This run uses the IHP SG13G2 PDK with a modified .lib file. The gates' delay, capacitance and power values were changed, so the results differ from those of the original IHP SG13G2. The other PDK files (.lef, .gds, wire RC) are unchanged.

--- src/rtl/axi_core_pkg.sv ---
// Shared types and constants for the core-to-AXI master bridge.
package axi_core_pkg;

  typedef enum logic [2:0] {
    StIdle,
    StRdAddr,
    StRdData,
    StWrReq,
    StWrResp,
    StDone
  } state_e;

  localparam logic [1:0] BURST_INCR  = 2'b01;
  localparam logic [1:0] RESP_OKAY   = 2'b00;
  localparam logic [1:0] RESP_SLVERR = 2'b10;
  localparam logic [1:0] RESP_DECERR = 2'b11;

  // AXI transfer size derived from the byte enables of a 32-bit lane group.
  function automatic logic [2:0] strb_to_size(input logic [3:0] strb);
    logic [2:0] size;
    case (strb)
      4'b1111:                            size = 3'd2;
      4'b0011, 4'b1100:                   size = 3'd1;
      4'b0001, 4'b0010, 4'b0100, 4'b1000: size = 3'd0;
      default:                            size = 3'd2;
    endcase
    return size;
  endfunction

endpackage

--- src/rtl/axi_core_master.sv ---
// Core memory port to single-beat AXI4 master, one transaction outstanding.
// Optional error counter output enabled by defining AXI_CORE_MASTER_ERRCNT_EN.
module axi_core_master
  import axi_core_pkg::*;
#(
  parameter logic [3:0]  MASTER_ID = 4'h0,
  parameter int unsigned ADDR_W    = 32,
  parameter int unsigned DATA_W    = 32,
  localparam int unsigned STRB_W   = DATA_W / 8
) (
  input  logic              ACLK,
  input  logic              ARESETn,
  // Core side
  input  logic              core_req,
  input  logic              core_we,
  input  logic [ADDR_W-1:0] core_addr,
  input  logic [1:0]        core_size,
  input  logic [DATA_W-1:0] core_wdata,
  input  logic [STRB_W-1:0] core_wstrb,
  output logic              core_stall,
  output logic              core_resp_valid,
  output logic [DATA_W-1:0] core_rdata,
  output logic              core_err,
  // Write address
  output logic [3:0]        AWID,
  output logic [ADDR_W-1:0] AWADDR,
  output logic [3:0]        AWLEN,
  output logic [2:0]        AWSIZE,
  output logic [1:0]        AWBURST,
  output logic              AWVALID,
  input  logic              AWREADY,
  // Write data
  output logic [DATA_W-1:0] WDATA,
  output logic [STRB_W-1:0] WSTRB,
  output logic              WLAST,
  output logic              WVALID,
  input  logic              WREADY,
  // Write response
  input  logic [3:0]        BID,
  input  logic [1:0]        BRESP,
  input  logic              BVALID,
  output logic              BREADY,
  // Read address
  output logic [3:0]        ARID,
  output logic [ADDR_W-1:0] ARADDR,
  output logic [3:0]        ARLEN,
  output logic [2:0]        ARSIZE,
  output logic [1:0]        ARBURST,
  output logic              ARVALID,
  input  logic              ARREADY,
  // Read data
  input  logic [3:0]        RID,
  input  logic [DATA_W-1:0] RDATA,
  input  logic [1:0]        RRESP,
  input  logic              RLAST,
  input  logic              RVALID,
  output logic              RREADY
`ifdef AXI_CORE_MASTER_ERRCNT_EN
  ,
  output logic [7:0]        err_count
`endif
);

  state_e            state_q;
  logic [ADDR_W-1:0] addr_q;
  logic              we_q;
  logic [1:0]        size_q;
  logic [DATA_W-1:0] wdata_q;
  logic [STRB_W-1:0] wstrb_q;

  logic              arvalid_q;
  logic              rready_q;
  logic              awvalid_q;
  logic              wvalid_q;
  logic              bready_q;
  logic              aw_done_q;
  logic              w_done_q;
  logic              resp_valid_q;
  logic              err_q;
  logic [DATA_W-1:0] rdata_q;

  logic aw_hs;
  logic w_hs;
  logic aw_fin;
  logic w_fin;
  logic r_err;
  logic b_err;

  assign aw_hs  = awvalid_q && AWREADY;
  assign w_hs   = wvalid_q && WREADY;
  assign aw_fin = aw_done_q || aw_hs;
  assign w_fin  = w_done_q || w_hs;

  // A mismatched ID or a missing RLAST on a single-beat read is reported as an error.
  assign r_err = (RRESP != RESP_OKAY) || !RLAST || (RID != MASTER_ID);
  assign b_err = (BRESP != RESP_OKAY) || (BID != MASTER_ID);

  always_ff @(posedge ACLK or negedge ARESETn) begin
    if (!ARESETn) begin
      state_q      <= StIdle;
      addr_q       <= '0;
      we_q         <= 1'b0;
      size_q       <= '0;
      wdata_q      <= '0;
      wstrb_q      <= '0;
      arvalid_q    <= 1'b0;
      rready_q     <= 1'b0;
      awvalid_q    <= 1'b0;
      wvalid_q     <= 1'b0;
      bready_q     <= 1'b0;
      aw_done_q    <= 1'b0;
      w_done_q     <= 1'b0;
      resp_valid_q <= 1'b0;
      err_q        <= 1'b0;
      rdata_q      <= '0;
    end else begin
      resp_valid_q <= 1'b0;
      unique case (state_q)
        StIdle: begin
          if (core_req) begin
            addr_q  <= core_addr;
            we_q    <= core_we;
            size_q  <= core_size;
            wdata_q <= core_wdata;
            wstrb_q <= core_wstrb;
            if (core_we) begin
              awvalid_q <= 1'b1;
              wvalid_q  <= 1'b1;
              aw_done_q <= 1'b0;
              w_done_q  <= 1'b0;
              state_q   <= StWrReq;
            end else begin
              arvalid_q <= 1'b1;
              state_q   <= StRdAddr;
            end
          end
        end
        StRdAddr: begin
          if (ARREADY) begin
            arvalid_q <= 1'b0;
            rready_q  <= 1'b1;
            state_q   <= StRdData;
          end
        end
        StRdData: begin
          if (RVALID) begin
            rready_q     <= 1'b0;
            rdata_q      <= (RRESP != RESP_OKAY) ? '0 : RDATA;
            err_q        <= r_err;
            resp_valid_q <= 1'b1;
            state_q      <= StDone;
          end
        end
        StWrReq: begin
          if (aw_hs) begin
            awvalid_q <= 1'b0;
            aw_done_q <= 1'b1;
          end
          if (w_hs) begin
            wvalid_q <= 1'b0;
            w_done_q <= 1'b1;
          end
          if (aw_fin && w_fin) begin
            bready_q <= 1'b1;
            state_q  <= StWrResp;
          end
        end
        StWrResp: begin
          if (BVALID) begin
            bready_q     <= 1'b0;
            rdata_q      <= '0;
            err_q        <= b_err;
            resp_valid_q <= 1'b1;
            state_q      <= StDone;
          end
        end
        StDone: begin
          state_q <= StIdle;
        end
        default: begin
          state_q <= StIdle;
        end
      endcase
    end
  end

`ifdef AXI_CORE_MASTER_ERRCNT_EN
  logic [7:0] err_count_q;

  always_ff @(posedge ACLK or negedge ARESETn) begin
    if (!ARESETn) begin
      err_count_q <= 8'h00;
    end else if (resp_valid_q && err_q && (err_count_q != 8'hFF)) begin
      err_count_q <= err_count_q + 8'h01;
    end
  end

  assign err_count = err_count_q;
`endif

  // Stall drops only in the completion cycle so a held request restarts in IDLE.
  assign core_stall      = core_req && !resp_valid_q;
  assign core_resp_valid = resp_valid_q;
  assign core_rdata      = rdata_q;
  assign core_err        = err_q;

  assign ARID    = MASTER_ID;
  assign ARADDR  = addr_q;
  assign ARLEN   = 4'd0;
  assign ARSIZE  = {1'b0, size_q};
  assign ARBURST = BURST_INCR;
  assign ARVALID = arvalid_q;
  assign RREADY  = rready_q;

  assign AWID    = MASTER_ID;
  assign AWADDR  = addr_q;
  assign AWLEN   = 4'd0;
  assign AWSIZE  = strb_to_size(wstrb_q[3:0]);
  assign AWBURST = BURST_INCR;
  assign AWVALID = awvalid_q;

  assign WDATA  = wdata_q;
  assign WSTRB  = wstrb_q;
  assign WLAST  = 1'b1;
  assign WVALID = wvalid_q;
  assign BREADY = bready_q;

  // we_q is kept for visibility of the accepted request type.
  logic unused_we;
  assign unused_we = we_q;

endmodule

--- config.mk ---
export PLATFORM = ihp-sg13g2
export DESIGN_NAME = axi_core_master
export DESIGN_NICKNAME = d
export VERILOG_FILES = /design/src/rtl/axi_core_pkg.sv /design/src/rtl/axi_core_master.sv
export SDC_FILE = /design/constraint.sdc
export NUM_CORES = 1
export LEC_CHECK = 0
export ABC_AREA = 1
export BUFFER_PORTS_ARGS = -buffer_cell sg13g2_buf_2
export CAP_MARGIN = 20
export CORE_ASPECT_RATIO = 1.2
export CORE_UTILIZATION = 47
export DETAILED_ROUTE_END_ITERATION = 8
export GPL_TIMING_DRIVEN = 0
export LIB_FILES = /design/modified/sg13g2_stdcell_typ_1p20V_25C.lib
export PLACE_DENSITY_LB_ADDON = 0.12
export SLEW_MARGIN = 20
export SYNTH_ARGS = -nofsm -noshare
export SYNTH_HDL_FRONTEND = slang
export SYNTH_SLANG_ARGS = --single-unit
--- constraint.sdc ---
create_clock -name ACLK -period 1.6 [get_ports ACLK]
set_input_delay 0.4 -clock ACLK [delete_from_list [all_inputs] [get_ports ACLK]]
set_output_delay 0.4 -clock ACLK [all_outputs]
set_load 0.01 [all_outputs]
--- ihp-sg13g2_excerpts/config.mk ---
# From ihp-sg13g2/config.mk (excerpt)
# The design's config.mk overrides what is set with ?=.
export DONT_USE_CELLS += \
sg13g2_lgcp_1 \
sg13g2_sighold \
sg13g2_slgcp_1 \
sg13g2_dfrbp_2
export IO_PLACER_V ?= Metal2
export IO_PLACER_H ?= Metal3
export MIN_ROUTING_LAYER    ?= Metal2
export MAX_ROUTING_LAYER    ?= Metal5
--- ihp-sg13g2_excerpts/tech.lef ---
# From ihp-sg13g2/lef/sg13g2_tech.lef (excerpt)
LAYER Metal2
  TYPE ROUTING ;
  DIRECTION VERTICAL ;
  PITCH 0.48 ;
  WIDTH 0.20 ;
END Metal2
LAYER Metal3
  TYPE ROUTING ;
  DIRECTION HORIZONTAL ;
  PITCH 0.42 ;
  WIDTH 0.20 ;
END Metal3
LAYER Metal4
  TYPE ROUTING ;
  DIRECTION VERTICAL ;
  PITCH 0.48 ;
  WIDTH 0.20 ;
END Metal4
LAYER Metal5
  TYPE ROUTING ;
  DIRECTION HORIZONTAL ;
  PITCH 0.42 ;
  WIDTH 0.20 ;
END Metal5
# From ihp-sg13g2/lef/sg13g2_stdcell.lef (excerpt)
SITE CoreSite
  CLASS CORE ;
  SIZE 0.48 BY 3.78 ;
END CoreSite
--- ihp-sg13g2_excerpts/setRC.tcl ---
# From ihp-sg13g2/setRC.tcl (excerpt)
# kohm/um and pF/um, for estimates until the routed wires are extracted.
set_layer_rc -layer Metal2 -resistance 2.53519E-03 -capacitance 1.69121E-04
set_layer_rc -layer Metal3 -resistance 1.54329E-03 -capacitance 1.82832E-04
set_layer_rc -layer Metal4 -resistance 6.31424E-04 -capacitance 1.66454E-04
set_layer_rc -layer Metal5 -resistance 6.84051E-04 -capacitance 8.57431E-05
set_wire_rc -signal -resistance 2.07259E-03 -capacitance 1.73072E-04
set_wire_rc -clock -resistance 2.48603E-03 -capacitance 1.44812E-04
--- ihp-sg13g2_excerpts/modified/cells.lib ---
/* modified .lib (not the original values) */
/* An excerpt, not the whole library; the values are the modified ones that the flow read. It holds,
   for a selection of cell families, the type with the most total area after synthesis of run 1. It
   also covers part of the worst setup path after layout of run 1. Delay tables are given for some
   arcs of that path, cut to the rows and columns near its slews and loads. Further tables are
   examples, with their first few index points only. Other cells, attributes and tables are omitted.
   */
/* /design/modified/sg13g2_stdcell_typ_1p20V_25C.lib (modified) */
library (sg13g2_stdcell_typ_1p20V_25C) {
  delay_model : table_lookup;
  capacitive_load_unit (1,pf);
  leakage_power_unit : "1pW";
  time_unit : "1ns";
  voltage_unit : "1V";
  input_threshold_pct_fall : 50;
  input_threshold_pct_rise : 50;
  nom_voltage : 1.2;
  output_threshold_pct_fall : 50;
  output_threshold_pct_rise : 50;
  slew_lower_threshold_pct_fall : 20;
  slew_lower_threshold_pct_rise : 20;
  slew_upper_threshold_pct_fall : 80;
  slew_upper_threshold_pct_rise : 80;
  power_lut_template (POWER_7x7ds1) {
    variable_1 : input_transition_time;
    variable_2 : total_output_net_capacitance;
  }
  lu_table_template (TIMING_DELAY_7x7ds1) {
    variable_1 : input_net_transition;
    variable_2 : total_output_net_capacitance;
  }
  power_lut_template (passive_POWER_7x1ds1) {
    variable_1 : input_transition_time;
  }
  cell (sg13g2_a21oi_1) {
    area : 9.072;
    cell_leakage_power : 113.332;
    pin (Y) {
      direction : "output";
      function : "!((A1*A2)+B1)";
      timing () {
        related_pin : "A1";
        timing_sense : negative_unate;
        timing_type : combinational;
        cell_rise (TIMING_DELAY_7x7ds1) {
          index_1 ("0.0186, 0.0966, 0.174");
          index_2 ("0.001, 0.0234");
          values ( \
            "0.0389355, 0.148323", \
            "0.0602977, 0.175264", \
            "0.0719914, 0.197915" \
          );
        }
      }
      internal_power () {
        related_pin : "B1";
        rise_power (POWER_7x7ds1) {
          index_1 ("0.0186, 0.0966, 0.174");
          index_2 ("0.001, 0.0234");
          values ( \
            "0.0019843, 0.00238021", \
            "0.00193171, 0.00216001", \
            "0.00206797, 0.00209228" \
          );
        }
      }
    }
    pin (A1) {
      direction : "input";
      capacitance : 0.00274267;
    }
    pin (A2) {
      direction : "input";
      capacitance : 0.00277504;
    }
    pin (B1) {
      direction : "input";
      capacitance : 0.00261924;
    }
  }
  cell (sg13g2_buf_1) {
    area : 7.2576;
    cell_leakage_power : 76.1187;
    pin (X) {
      direction : "output";
      function : "A";
    }
    pin (A) {
      direction : "input";
      capacitance : 0.00178808;
    }
  }
  cell (sg13g2_buf_2) {
    area : 9.072;
    pin (X) {
      direction : "output";
      function : "A";
      timing () {
        related_pin : "A";
        timing_sense : positive_unate;
        timing_type : combinational;
        cell_rise (TIMING_DELAY_7x7ds1) {
          index_1 ("0.0186, 0.0966, 0.174");
          index_2 ("0.001, 0.0468");
          values ( \
            "0.0599931, 0.135036", \
            "0.100054, 0.176254", \
            "0.125974, 0.203759" \
          );
        }
      }
    }
    pin (A) {
      direction : "input";
      capacitance : 0.00206922;
    }
  }
  cell (sg13g2_dfrbpq_1) {
    area : 48.9888;
    cell_leakage_power : 418.623;
    pin (Q) {
      direction : "output";
      function : "IQ";
      timing () {
        related_pin : "CLK";
        timing_sense : non_unate;
        timing_type : rising_edge;
        cell_fall (TIMING_DELAY_7x7ds1) {
          index_1 ("0.0186, 0.0966");
          index_2 ("0.001, 0.0234, 0.039");
          values ( \
            "0.199028, 0.269762, 0.314413", \
            "0.247543, 0.31844, 0.363268" \
          );
        }
      }
    }
    pin (CLK) {
      direction : "input";
      capacitance : 0.00213265;
      internal_power () {
        rise_power (passive_POWER_7x1ds1) {
          index_1 ("0.0186, 0.0966");
          values ( \
            "0.0100526, 0.00970106" \
          );
        }
      }
    }
    pin (D) {
      direction : "input";
      capacitance : 0.00109311;
    }
    pin (RESET_B) {
      direction : "input";
      capacitance : 0.00391673;
    }
    ff (IQ,IQN) {
      clear : "RESET_B'";
      clocked_on : "CLK";
      next_state : "D";
    }
  }
  cell (sg13g2_inv_1) {
    area : 5.4432;
    cell_leakage_power : 43.4722;
    pin (Y) {
      direction : "output";
      function : "!(A)";
      timing () {
        related_pin : "A";
        timing_sense : negative_unate;
        timing_type : combinational;
        cell_rise (TIMING_DELAY_7x7ds1) {
          index_1 ("0.0186, 0.0966");
          index_2 ("0.001, 0.0234, 0.039");
          values ( \
            "0.0240607, 0.0993294, 0.14992", \
            "0.0466051, 0.149033, 0.20164" \
          );
        }
      }
    }
    pin (A) {
      direction : "input";
      capacitance : 0.00212191;
    }
  }
  cell (sg13g2_mux2_1) {
    area : 18.144;
    cell_leakage_power : 290.68;
    pin (X) {
      direction : "output";
      function : "(!S*A0)+(S*A1)";
      timing () {
        related_pin : "A0";
        timing_sense : positive_unate;
        timing_type : combinational;
        cell_rise (TIMING_DELAY_7x7ds1) {
          index_1 ("0.0186, 0.0966");
          index_2 ("0.001, 0.0234, 0.039");
          values ( \
            "0.113533, 0.215019, 0.278809", \
            "0.164568, 0.266532, 0.330461" \
          );
        }
      }
      internal_power () {
        related_pin : "S";
        rise_power (POWER_7x7ds1) {
          index_1 ("0.0186, 0.0966");
          index_2 ("0.001, 0.0234, 0.039");
          values ( \
            "0.00962138, 0.0100248, 0.010054", \
            "0.00952456, 0.00990753, 0.00996944" \
          );
        }
      }
    }
    pin (A0) {
      direction : "input";
      capacitance : 0.00247469;
    }
    pin (A1) {
      direction : "input";
      capacitance : 0.0025673;
    }
    pin (S) {
      direction : "input";
      capacitance : 0.00449478;
    }
  }
  cell (sg13g2_nand2_1) {
    area : 7.2576;
    cell_leakage_power : 60.1217;
    pin (Y) {
      direction : "output";
      function : "!(A*B)";
      timing () {
        related_pin : "A";
        timing_sense : negative_unate;
        timing_type : combinational;
        cell_rise (TIMING_DELAY_7x7ds1) {
          index_1 ("0.0186, 0.0966");
          index_2 ("0.001, 0.0234");
          values ( \
            "0.0279431, 0.106838", \
            "0.0537579, 0.159301" \
          );
        }
      }
    }
    pin (A) {
      direction : "input";
      capacitance : 0.00242418;
    }
    pin (B) {
      direction : "input";
      capacitance : 0.00250162;
    }
  }
  cell (sg13g2_nor2_1) {
    area : 7.2576;
    cell_leakage_power : 119.41;
    pin (Y) {
      direction : "output";
      function : "!(A+B)";
      timing () {
        related_pin : "A";
        timing_sense : negative_unate;
        timing_type : combinational;
        cell_rise (TIMING_DELAY_7x7ds1) {
          index_1 ("0.0186, 0.0966");
          index_2 ("0.001, 0.0234");
          values ( \
            "0.0612439, 0.252459", \
            "0.0957915, 0.297898" \
          );
        }
      }
      timing () {
        related_pin : "B";
        timing_sense : negative_unate;
        timing_type : combinational;
        cell_rise (TIMING_DELAY_7x7ds1) {
          index_1 ("0.0186, 0.0966");
          index_2 ("0.001, 0.0234");
          values ( \
            "0.0517478, 0.245111", \
            "0.0851447, 0.296654" \
          );
        }
        cell_fall (TIMING_DELAY_7x7ds1) {
          index_1 ("0.0966, 0.174");
          index_2 ("0.001, 0.0234");
          values ( \
            "0.0630669, 0.17488", \
            "0.0796337, 0.225069" \
          );
        }
      }
    }
    pin (A) {
      direction : "input";
      capacitance : 0.0026758;
    }
    pin (B) {
      direction : "input";
      capacitance : 0.00256877;
    }
  }
  cell (sg13g2_o21ai_1) {
    area : 9.072;
    cell_leakage_power : 169.698;
    pin (Y) {
      direction : "output";
      function : "!((A1+A2)*B1)";
      timing () {
        related_pin : "A1";
        timing_sense : negative_unate;
        timing_type : combinational;
        cell_rise (TIMING_DELAY_7x7ds1) {
          index_1 ("0.0186, 0.0966, 0.174");
          index_2 ("0.001, 0.0234, 0.039");
          values ( \
            "0.0541416, 0.181138, 0.268097", \
            "0.0772321, 0.207386, 0.294574", \
            "0.092246, 0.22985, 0.317357" \
          );
        }
      }
    }
    pin (A1) {
      direction : "input";
      capacitance : 0.00360756;
    }
    pin (A2) {
      direction : "input";
      capacitance : 0.00357444;
    }
    pin (B1) {
      direction : "input";
      capacitance : 0.0034343;
    }
  }
  cell (sg13g2_tiehi) {
    area : 7.2576;
    cell_leakage_power : 41.8076;
    pin (L_HI) {
      direction : "output";
      function : "1";
    }
  }
  cell (sg13g2_xnor2_1) {
    area : 14.5152;
    cell_leakage_power : 138.285;
    pin (Y) {
      direction : "output";
      function : "!(A^B)";
      timing () {
        related_pin : "A";
        timing_sense : non_unate;
        timing_type : combinational;
        cell_rise (TIMING_DELAY_7x7ds1) {
          index_1 ("0.0186, 0.0966");
          index_2 ("0.001, 0.0234");
          values ( \
            "0.0625555, 0.214377", \
            "0.0942285, 0.25137" \
          );
        }
      }
    }
    pin (A) {
      direction : "input";
      capacitance : 0.00624019;
    }
    pin (B) {
      direction : "input";
      capacitance : 0.00564802;
    }
  }
}
The following results are with the modified .lib, not the original.
# Cells and area after synthesis of run 1, for the excerpt's cell types
# synth_cell_usage
cell	n	total_area_um2
dfrbpq_1	114	5584.7
mux2_1	70	1270.1
a21oi_1	79	716.7
buf_1	58	420.9
inv_1	49	266.7
nand2_1	13	94.3
nor2_1	13	94.3
o21ai_1	9	81.6
buf_2	6	54.4
xnor2_1	1	14.5
tiehi	1	7.3
other types (13)	35	631.3
total	448	9237.0

# Slew, load and delay along the final worst setup path of run 1
# Extracted parasitics: loads include the wires, and delays are computed at the effective capacitance, not at the whole load.
# layout_path_start
kind	register to output
launch_clk_at_ns	0.3533
# layout_path_arcs
cell	pins	edges	wire_delay_in_ns	input_transition_ns	fanout	load_cap_pF	cell_delay_ns	out_arrival_ns
dfrbpq_1	CLK->Q	rise->fall	0.0000	0.0228	4	0.0157	0.2479	0.6012
nor2_1	A->Y	fall->rise	0.0001	0.0723	2	0.0112	0.1754	0.7766
nor2_1	B->Y	rise->fall	0.0001	0.1648	1	0.0055	0.1062	0.8830
nor2_1	B->Y	fall->rise	0.0001	0.0720	1	0.0039	0.1014	0.9845
buf_2	A->X	rise->rise	0.0000	0.0866	1	0.0162	0.1200	1.1045
# layout_path_end
arrival_ns	1.1047
t_required_ns	1.2000
path_slack_ns	0.0953

The following results are with the modified .lib, not the original.
==> summary.txt, run 1 <==
========================================================================================
Die height                                                                        189 µm
Die X-Extent                                                                      163 µm
Design Area, Final                                                             13700 µm²
Setup crit start kind                                                               flop
Reg clk slew, reported paths                                                     0.02 ns
Pins Over Slew Limit                                                                   0
Share of the synthesized area in the top cell type                                 0.605
Starting DRC count in detailed routing                                               197
FF-to-FF setup slack                                                             0.11 ns
Final setup skew                                                              0.00360 ns
Fraction of synthesized cell area in xor and xnor cells                          0.00157
Count of input and output buffers                                                    267
Detail Route Metal4 WL                                                            339 µm
Worst Tran Pin Value                                                            0.253 ns
Max-slew headroom                                                                  0.899
Total routed wirelength                                                          23.5 mm
Req. time, crit path                                                             1.20 ns
Filler-free cell count of the finished design                                        838
Later-pin clock latency in the skew report                                       0.36 ns
Placed inst area                                                               12100 µm²
Count of different cell masters after synthesis                                       24
Compound-cell area share of the yosys netlist                                     0.0900
Via density per instance                                                            5.08
Area grow syn2layout                                                               48.3%
Reg-to-reg critical path endpoint                                           core_rdata[20]
Max Root-Sink Buffers                                                                  3
Largest fanout on the critical path                                                    4
Worst flop-to-flop path startpoint                                            state_q[0]
Number of cell rows                                                                   40
Synthesized area divided by synthesized cell count                              20.6 µm²
DP HPWL                                                                          19.0 mm
Vias in the first global route                                                      4522
Worst Hold End                                                                    BREADY
Final hold violation count                                                             0
Maximum frequency from static timing analysis                                  0.665 GHz
Total power consumption of the routed design                                    0.0131 W
DRC errors left                                                                        0
Total inserted antenna cells                                                           0
Detailed-route wire length per cell                                              28.0 µm
Combinational family with the most area after synthesis                     multiplexers
Largest cells by area after synthesis                                       sg13g2_dfrbpq_1, sg13g2_mux2_1, sg13g2_a21oi_1, sg13g2_buf_1, sg13g2_buf_16
Tap cell instance count                                                                0
Pin count of the biggest net entering global routing                                  17
Vias after detailed routing                                                         4260
Share of cells above drive strength 1                                              0.416
Combinational power share                                                          0.305
Starting density of the core                                                       0.478
Violations in the final reports                                             max-fanout violations
Setup repair after global routing missed its margin                                 true
Clock network power share                                                          0.250
Post-layout net count                                                                950
Top cell type by total area after synthesis                                 sg13g2_dfrbpq_1
Highest ir drop seen on vdd                                                      20.6 mV
Crit Path Class                                                             flop to primary output
Initial antenna violation count                                                        0
Power per Cell Area                                                           955 nW/µm²
Total number of yosys warnings                                                         1
Post-Syn Instances                                                                   448
Count of clock tree sinks                                                            114
Worst path arrival time                                                          1.10 ns
Endpoint type of the worst setup path                                       primary output
Total GRT Usage                                                                    0.101
Number of cells on the worst reg-to-reg path                                          11
Status                                                                      complete, but fails checks
Simple-gate portion of the synthesized area                                       0.0389
Router iterations before antenna repair                                                4
Mux share of post-synthesis cell area                                              0.137
Synthesized area                                                                9240 µm²
Hold Path Stages                                                                       2
Number of max-fanout violations in the final report                                    1
Reg power frac                                                                     0.445
# setup viols final                                                                    0
Remaining number of nets flagged by the antenna check after routing                    0
Number of max-cap violations                                                           0
I/O pin total                                                                        291
Aggregate global routing overflow                                                      0
TritonCTS Buffers                                                                     49
Crit. Startpoint                                                                WSTRB[0]
Root Buffer                                                                 sg13g2_buf_8
Hold path start                                                                   BVALID
Final Critical Period                                                            1.50 ns
Global-route wire length before repair                                           34.3 mm
Total Die Area                                                                 30700 µm²
Leak pwr                                                                          361 nW
Core Util, Final                                                                   0.710
Placed Cells                                                                         772
Yosys reg bits                                                                       114
Max H-tree Level                                                                       5
TritonCTS clock tree                                                               built
Internal power summed over all cells                                           0.00970 W
Switch share                                                                       0.258
Share of the yosys chip area belonging to registers                                0.605
Metal3 wirelength from detailed routing                                          10.6 mm
Power dissipated by switching net loads                                        0.00338 W
Min-delay worst type                                                        input port to flop
Wire length the detailed router placed on Metal2                                 12.6 mm
Routability Congestion                                                             0.593
Core footprint                                                                 19300 µm²
Portion of the clock cycle consumed by the worst path in the final layout          0.940
Worst hold margin                                                               0.192 ns
========================================================================================
[power by group through the flow]
stage / sequential [W] / combinational (W) / clock, W
4_1_cts: 0.00584 / 0.00401 / 0.00330
5_1_grt: 0.00596 / 0.00439 / 0.00345
3_3_place_gp: 0.00582 / 0.00384 / 0
6_report: 0.00582 / 0.00398 / 0.00327
3_5_place_dp: 0.00584 / 0.00399 / 0
2_1_floorplan: 0.00603 / 0.00193 / 0
[stage by stage]
stage | worst slack (ns) | TNS [ns]
floorplan | 0.440 | 0
global placement | -0.402 | -42.87
detailed placement | -0.0294 | -0.206
CTS | 0.00509 | 0
global route | -0.0596 | -0.984
finish | 0.0953 | 0
[registers in the layout, summed over array words and instances, names as in the netlist]
signal,count
size_q,2
w_done_q,1
state_q,3
ARVALID,1
core_err,1
WVALID,1
WSTRB,4
WDATA,32
core_resp_valid,1
BREADY,1
RREADY,1
ARADDR,32
core_rdata,32
AWVALID,1
aw_done_q,1
[cell type report]
| class | count | area, µm² |
|---|---|---|
| Multi-Input combinational cell | 206 | 2480 |
| Fill cell | 868 | 5610 |
| Tie cell | 23 | 167 |
| Inverter | 51 | 288 |
| Buffer | 75 | 878 |
| Sequential cell | 114 | 5580 |
| Clock buffer | 49 | 1500 |
| Timing Repair Buffer | 306 | 2720 |
| Clock inverter | 14 | 76.2 |
[Yosys cell counts (all sizes together)]
cell	number
o21ai	9
nor2b	3
nor2	14
inv	51
nand3	9
buf	75
xnor2	1
nand2	16
a21oi	79
nand2b	1
tielo	1
a22oi	3
tiehi	1
dfrbpq	114
mux2	70
nor3	1
[worst max path at each step]
stage                                end  slack, ns  cells past startpoint
final                          AWSIZE[0]        0.1                      4
after global routing      core_rdata[29]      -0.06                     11
after floorplan                 WSTRB[0]       0.44                      8
after global placement    core_rdata[10]      -0.40                      1
after CTS                      WDATA[27]      0.005                      9
after detailed placement  core_rdata[30]      -0.03                     11
[cells in the final DEF, fill, tap and decap left out, types with 2 or more instances in the layout]
cell	instances
sg13g2_a21oi_1	79
sg13g2_tielo	20
sg13g2_inv_1	63
sg13g2_nand2_2	3
sg13g2_o21ai_1	9
sg13g2_nor2_1	12
sg13g2_a22oi_1	3
sg13g2_nand2_1	13
sg13g2_tiehi	3
sg13g2_buf_8	36
sg13g2_buf_16	23
sg13g2_buf_1	88
sg13g2_nor2_2	2
sg13g2_inv_4	2
sg13g2_dfrbpq_1	114
sg13g2_nor2b_1	3
sg13g2_buf_2	282
sg13g2_mux2_1	70
sg13g2_nand3_1	9
[worst max-delay path: stages, from the launching register on]
cell	delay (ns)
sg13g2_dfrbpq_1	0.25
sg13g2_nor2_1	0.18
sg13g2_nor2_1	0.11
sg13g2_nor2_1	0.10
sg13g2_buf_2	0.12
[routing by layer]
| layer | GRT usage | up-vias | share of wire |
|---|---|---|---|
| Metal2 | 0.253 | 1925 | 0.54 |
| Metal3 | 0.160 | 58 | 0.45 |
| Metal5 | 0 | - | 0.00017 |
| Metal1 | - | 2275 | - |
| Metal4 | 0.00116 | 2 | 0.014 |
[cells by family after synthesis]
group,after synthesis
buf+inv,126
flops,114
compound gates,91
mux,70
simple gates,44
other cells,2
xor+xnor,1
[what timing repair did]
item,in CTS,in global routing
hold buffers,0,0
setup endpoints to repair,22,83
resized for setup,3,8
setup buffers,0,3
Power figures use the tool's default switching activity.
==> inputs of run 2 (changes only) <==
--- a/config.mk
+++ b/config.mk
@@ -8,8 +8,8 @@
 export ABC_AREA = 1
 export BUFFER_PORTS_ARGS = -buffer_cell sg13g2_buf_2
 export CAP_MARGIN = 20
-export CORE_ASPECT_RATIO = 1.2
-export CORE_UTILIZATION = 47
+export CORE_ASPECT_RATIO = 1.25
+export CORE_UTILIZATION = 42
 export DETAILED_ROUTE_END_ITERATION = 8
 export GPL_TIMING_DRIVEN = 0
 export LIB_FILES = /design/modified/sg13g2_stdcell_typ_1p20V_25C.lib
==> constraint.sdc (replaced) <==
create_clock -name ACLK -period 1.2 [get_ports ACLK]
set_input_delay 0.3 -clock ACLK [delete_from_list [all_inputs] [get_ports ACLK]]
set_output_delay 0.3 -clock ACLK [all_outputs]
set_load 0.01 [all_outputs]
The following results are with the modified .lib, not the original.
==> run 2 against run 1 <==
The flow finishes with violations (max-fanout violations, negative setup slack); die area is 9.5% higher; hold slack worse by 0.10 ns; global-route usage barely moved; clock skew increased by 0.0089 ns; final area up 13%; setup slack got worse by 0.22 ns; combinational power increased by 84%; critical path type unchanged.
==> summary.txt, run 2 (synthesis gave the netlist of run 1 again) <==
========================================================================================
Status                                                                      complete, but fails checks
Violations in the final reports                                             max-fanout violations, negative setup slack
Placed Cells                                                                         772   unchanged
Final Critical Period                                                            1.33 ns
Number of cell rows                                                                   43   +7.5%
Min-delay worst type                                                        input port to flop
Setup crit start kind                                                               flop
Area occupied by multi-input gates                                              2740 µm²   +11%
Count of input and output buffers                                                    267   unchanged
Total routed wirelength                                                          26.1 mm   +11%
Endpoint type of the worst setup path                                       primary output
Detailed-route wire length per cell                                              29.4 µm   +5.2%
Req. time, crit path                                                             0.90 ns   -0.30 ns
Core footprint                                                                 21500 µm²   +11%
Final setup skew                                                               0.0125 ns   +0.00890 ns
Routability Congestion                                                             0.629   +6.1%
Die height                                                                        201 µm   +6.5%
Starting DRC count in detailed routing                                               233   +18%
I/O pin total                                                                        291   unchanged
Max-slew headroom                                                                  0.907   +0.00757
Tap cell instance count                                                                0   unchanged
Initial antenna violation count                                                        0   unchanged
Crit Path Class                                                             flop to primary output
Root Buffer                                                                 sg13g2_buf_8
# setup viols final                                                                  110   +110
Vias in the first global route                                                      4774   +5.6%
Total GRT Usage                                                                    0.101   -0.000222
Largest fanout on the critical path                                                    3   -1
Aggregate global routing overflow                                                      0   unchanged
Total Die Area                                                                 33700 µm²   +9.5%
Share of cells above drive strength 1                                              0.498   +0.0818
Number of max-cap violations                                                           0   unchanged
TritonCTS Buffers                                                                     49   unchanged
Placed inst area                                                               12100 µm²   unchanged
Router iterations before antenna repair                                                4   unchanged
Global-route wire length before repair                                           37.1 mm   +8.0%
Series of cell instances along the critical path                            nor2_2 -> buf_1 -> xnor2_1 -> buf_2
Remaining number of nets flagged by the antenna check after routing                    0   unchanged
Filler-free cell count of the finished design                                        887   +5.8%
Slowest stage delay, CP                                                          0.24 ns   about the same
Most frequent cells in the layout                                           sg13g2_buf_2, sg13g2_dfrbpq_1, sg13g2_buf_1, sg13g2_mux2_1, sg13g2_inv_1
Highest ir drop seen on vdd                                                      38.1 mV   +85%
Via density per instance                                                            5.20   +2.2%
Place WS                                                                       -0.509 ns   -0.480 ns
Area grow syn2layout                                                               67.0%
Pins Over Slew Limit                                                                   0   unchanged
Max H-tree Level                                                                       5   unchanged
Pin count of the biggest net entering global routing                                  17   unchanged
Starting density of the core                                                       0.431   -0.0479
Die X-Extent                                                                      168 µm   +2.9%
Maximum frequency from static timing analysis                                  0.754 GHz
DP HPWL                                                                          19.6 mm   +3.0%
Post-layout net count                                                                999   +5.2%
Final hold violation count                                                             0   unchanged
DRC errors left                                                                        0   unchanged
Slowest library cell on the worst path                                      sg13g2_dfrbpq_2
Number of inserted filler cells in the final layout                                  908   +4.6%
Area used by sequential logic in the layout                                     5590 µm²   +0.16%
Worst Tran Pin Value                                                            0.234 ns   -0.0190 ns
Total inserted antenna cells                                                           0   unchanged
Power per Cell Area                                                          1270 nW/µm²   +33%
Portion of the clock cycle consumed by the worst path in the final layout           1.11
Vias after detailed routing                                                         4608   +8.2%
Leak pwr                                                                          410 nW   +14%
Fin worst setup slack                                                          -0.127 ns   -0.222 ns
Hold Buf Count CTS                                                                     0   unchanged
Max Root-Sink Buffers                                                                  3   unchanged
Reg clk slew, reported paths                                                     0.02 ns   about the same
Worst path arrival time                                                          1.03 ns   -0.07 ns
Later-pin clock latency in the skew report                                       0.36 ns   about the same
Number of max-fanout violations in the final report                                    1   unchanged
Leading cell type in the layout, fill and taps excluded                     sg13g2_buf_2
Design Area, Final                                                             15400 µm²   +13%
Count of clock tree sinks                                                            114   unchanged
TritonCTS clock tree                                                               built
Setup repair after global routing missed its margin                                 true
========================================================================================
-- run 2: final cells by class --
type / count / share of cell area
plain buffers: 74 / 0.0691
clock buffers: 49 / 0.0975
clock inverters: 14 / 0.00494
inverters: 51 / 0.0196
multi-input cells: 206 / 0.178
flip-flops and latches: 114 / 0.363
tie cells: 23 / 0.0108
repair buffers: 356 / 0.258
-- run 2: worst paths after layout --
| path | startpoint | endpoint | slack (ns) | depth (start not counted) |
|---|---|---|---|---|
| worst max-delay path | WSTRB[3] | AWSIZE[1] | -0.13 | 4 |
| worst min register to register | BREADY | BREADY | 0.33 | 2 |
| worst min-delay path | BVALID | BREADY | 0.09 | 2 |
| min in group asynchronous | ARESETn | WDATA[3] | 0.34 | 2 |
| max in group asynchronous | ARESETn | core_rdata[12] | 0.18 | 5 |
| worst max register to register | state_q[1] | core_rdata[9] | -0.11 | 11 |
-- run 2: worst max-delay path, delay by kind of cell (launching register included) --
| family | cells | cell delay [ns] |
|---|---|---|
| flip-flops | 1 | 0.24 |
| buffers and inverters | 2 | 0.22 |
| XOR/XNOR | 1 | 0.11 |
| AND/OR/NAND/NOR | 1 | 0.09 |
-- run 2: power by group --
part | total [W] | internal [W] | switching, W
combinational | 0.00732 | 0.00408 | 0.00324
clock | 0.00442 | 0.00311 | 0.00131
sequential | 0.00778 | 0.00714 | 0.000640
-- run 2: stage by stage --
step	util	TNS, ns	power [W]	hold WS, ns
after CTS	0.695	-4.21	0.0189	0.0719
after global routing	0.719	-12.85	0.0205	0.0646
after detailed placement	0.563	-38.44	0.0131	0.324
after floorplan	-	0	0.0106	0.333
after global placement	0.551	-83.75	0.0129	0.315
final	0.719	-7.50	0.0195	0.0869
-- run 2: per-layer routing --
layer	global-route usage	routed length, µm	vias up
Metal1	-	-	2374
Metal2	0.257	14000	2155
Metal3	0.158	11600	79
Metal4	0.00194	472	0
Metal5	0	0	-
-- run 2: what timing repair did --
item | 4_1_cts | 5_1_grt
setup buffers | 37 | 17
cloned | 0 | 0
gates resized for setup | 125 | 53
pin swaps | 15 | 32
endpoints found under the setup margin | 119 | 121
==> inputs of run 3 (changes only) <==
--- a/config.mk
+++ b/config.mk
@@ -14,6 +14,7 @@
 export GPL_TIMING_DRIVEN = 0
 export LIB_FILES = /design/modified/sg13g2_stdcell_typ_1p20V_25C.lib
 export PLACE_DENSITY_LB_ADDON = 0.12
+export SKIP_CTS_REPAIR_TIMING = 1
 export SLEW_MARGIN = 20
 export SYNTH_ARGS = -nofsm -noshare
 export SYNTH_HDL_FRONTEND = slang
The following results are with the modified .lib, not the original.
==> run 3 against run 2 <==
The flow still finishes with violations (max-fanout violations, negative setup slack); clock-buffer cell count is the same; wire length shrank 0.64%; critical path depth is the same; final area shrank 1.2%; sequential share of layout area grew 0.46 points; via count is essentially flat; fmax shrank 1.4%; first-iteration DRC count shrank 6.4%; clock skew shrank 0.0052 ns; sequential power is essentially flat; sequential cell count is the same; largest power group unchanged.
==> summary.txt, run 3 (synthesis gave the netlist of run 1 again) <==
========================================================================================
Remaining number of nets flagged by the antenna check after routing                    0   unchanged
Setup repair after global routing missed its margin                                 true
Most frequent cells in the layout                                           sg13g2_buf_2, sg13g2_dfrbpq_1, sg13g2_buf_1, sg13g2_mux2_1, sg13g2_inv_1
Fin worst setup slack                                                          -0.146 ns   -0.0193 ns
Detailed-route wire length per cell                                              29.4 µm   -0.30%
Violations in the final reports                                             max-fanout violations, negative setup slack
Power per Cell Area                                                          1260 nW/µm²   about the same
Max-slew headroom                                                                  0.904   -0.00261
Number of inserted filler cells in the final layout                                  906   -0.22%
Area occupied by multi-input gates                                              2680 µm²   -2.3%
Area used by sequential logic in the layout                                     5590 µm²   unchanged
Pin count of the biggest net entering global routing                                  17   unchanged
Later-pin clock latency in the skew report                                       0.36 ns   about the same
Count of input and output buffers                                                    267   unchanged
Aggregate global routing overflow                                                      0   unchanged
Design Area, Final                                                             15200 µm²   -1.2%
DRC errors left                                                                        0   unchanged
Number of cells on the worst reg-to-reg path                                          11   unchanged
Total routed wirelength                                                          25.9 mm   -0.64%
DP HPWL                                                                          19.6 mm   unchanged
TritonCTS Buffers                                                                     49   unchanged
Vias after detailed routing                                                         4612   +0.087%
Starting DRC count in detailed routing                                               218   -6.4%
Max Root-Sink Buffers                                                                  3   unchanged
Starting density of the core                                                       0.431   unchanged
Worst flop-to-flop path startpoint                                            state_q[1]
Total GRT Usage                                                                   0.0957   -0.00534
Number of max-fanout violations in the final report                                    1   unchanged
Vias in the first global route                                                      4560   -4.5%
Router iterations before antenna repair                                                4   unchanged
Leak pwr                                                                          417 nW   +1.8%
Core Util, Final                                                                   0.710   -0.00896
Largest fanout on the critical path                                                    4   +1
Highest ir drop seen on vdd                                                      13.0 mV   -66%
Final setup skew                                                              0.00728 ns   -0.00522 ns
Die X-Extent                                                                      168 µm   unchanged
Worst path arrival time                                                          1.05 ns   +0.02 ns
Final hold violation count                                                             0   unchanged
Min-delay worst type                                                        input port to flop
Core footprint                                                                 21500 µm²   unchanged
Internal power summed over all cells                                            0.0141 W   -1.3%
Placed inst area                                                               12100 µm²   unchanged
Area grow syn2layout                                                               64.9%
Initial antenna violation count                                                        0   unchanged
Global-route wire length before repair                                           35.2 mm   -5.1%
Crit Path Class                                                             flop to primary output
Setup crit start kind                                                               flop
Share of cells above drive strength 1                                              0.479   -0.0198
Power dissipated by switching net loads                                        0.00513 W   -1.3%
Worst Tran Pin Value                                                            0.241 ns   +0.00655 ns
Place WS                                                                       -0.509 ns   unchanged
Hold Path Stages                                                                       2   unchanged
Total Die Area                                                                 33700 µm²   unchanged
Req. time, crit path                                                             0.90 ns   about the same
Hold path start                                                                   BVALID
Via density per instance                                                            5.22   +0.43%
Count of clock tree sinks                                                            114   unchanged
Reg power frac                                                                     0.404   +0.005
Worst Hold End                                                                    BREADY
Portion of the clock cycle consumed by the worst path in the final layout           1.12   +0.0161
TritonCTS clock tree                                                               built
Routability Congestion                                                             0.629   unchanged
# setup viols final                                                                  104   -5.5%
Status                                                                      complete, but fails checks
Reg-to-reg critical path endpoint                                           core_rdata[9]
Number of max-cap violations                                                           0   unchanged
Final Critical Period                                                            1.35 ns   +0.0193 ns
Tap cell instance count                                                                0   unchanged
Total inserted antenna cells                                                           0   unchanged
Pins Over Slew Limit                                                                   0   unchanged
Die height                                                                        201 µm   unchanged
Reg clk slew, reported paths                                                     0.03 ns   about the same
Root Buffer                                                                 sg13g2_buf_8
Combinational power share                                                          0.366   -0.009
Leading cell type in the layout, fill and taps excluded                     sg13g2_buf_2
Switch share                                                                       0.266   about the same
Maximum frequency from static timing analysis                                  0.743 GHz   -1.4%
Endpoint type of the worst setup path                                       primary output
FF-to-FF setup slack                                                            -0.10 ns   about the same
Number of cell rows                                                                   43   unchanged
Max H-tree Level                                                                       5   unchanged
Post-layout net count                                                                996   -0.30%
Clock network power share                                                          0.230   +0.004
I/O pin total                                                                        291   unchanged
Total negative slack for setup checks                                           -7.55 ns   -0.0538 ns
========================================================================================
[run 3: cell count changes in the layout (fill, tap and decap cells not counted)]
cell / previous run / this run
sg13g2_a21oi_2: 40 / 30
sg13g2_nand2_1: 7 / 10
sg13g2_inv_4: 4 / 3
sg13g2_nand2_2: 9 / 6
sg13g2_buf_2: 280 / 275
sg13g2_nor2b_1: 2 / 1
sg13g2_buf_16: 47 / 44
sg13g2_buf_1: 105 / 109
sg13g2_nor2b_2: 1 / 2
sg13g2_inv_8: 0 / 1
sg13g2_a21oi_1: 39 / 49
sg13g2_buf_4: 0 / 1
[run 3: cell type report]
type,count,area share
plain buffers,75,0.0715
tie cells,23,0.0110
repair buffers,352,0.250
flip-flops and latches,114,0.367
clock buffers,49,0.0988
inverters,51,0.0204
multi-input cells,206,0.176
clock inverters,14,0.00500
[run 3: how the worst max path moves through the flow]
stage,from,to,slack (ns)
final,WSTRB[0],AWSIZE[1],-0.15
after global routing,WSTRB[0],AWSIZE[1],-0.19
after CTS,state_q[0],core_rdata[26],-0.50
after detailed placement,state_q[1],core_rdata[26],-0.51
after global placement,ARESETn,ARADDR[21],-0.73
after floorplan,state_q[1],WSTRB[0],0.04
[run 3: power by group through the flow]
stage | combinational, W | sequential, W | clock (W)
floorplan | 0.00258 | 0.00804 | 0
global placement | 0.00516 | 0.00774 | 0
detailed placement | 0.00537 | 0.00778 | 0
CTS | 0.00539 | 0.00777 | 0.00446
global route | 0.00759 | 0.00793 | 0.00467
finish | 0.00706 | 0.00778 | 0.00442
[run 3: worst max-delay path: stages (launching register included)]
cell	delay (ns)
sg13g2_dfrbpq_2	0.26
sg13g2_nor2_2	0.09
sg13g2_buf_1	0.10
sg13g2_xnor2_1	0.11
sg13g2_buf_2	0.13
[run 3: metrics by stage]
step | instances | total power [W] | hold WS [ns]
finish | 884 | 0.0193 | 0.0863
detailed placement | 772 | 0.0131 | 0.324
CTS | 835 | 0.0176 | 0.0719
global route | 884 | 0.0202 | 0.0638
floorplan | 469 | 0.0106 | 0.333
global placement | 736 | 0.0129 | 0.315
[run 3: metal layers]
metal | wire [µm] | track usage | vias up
Metal1 | - | - | 2372
Metal2 | 13900 | 0.239 | 2153
Metal3 | 11600 | 0.154 | 87
Metal4 | 462 | 0.000692 | 0
Metal5 | 0 | 0 | -
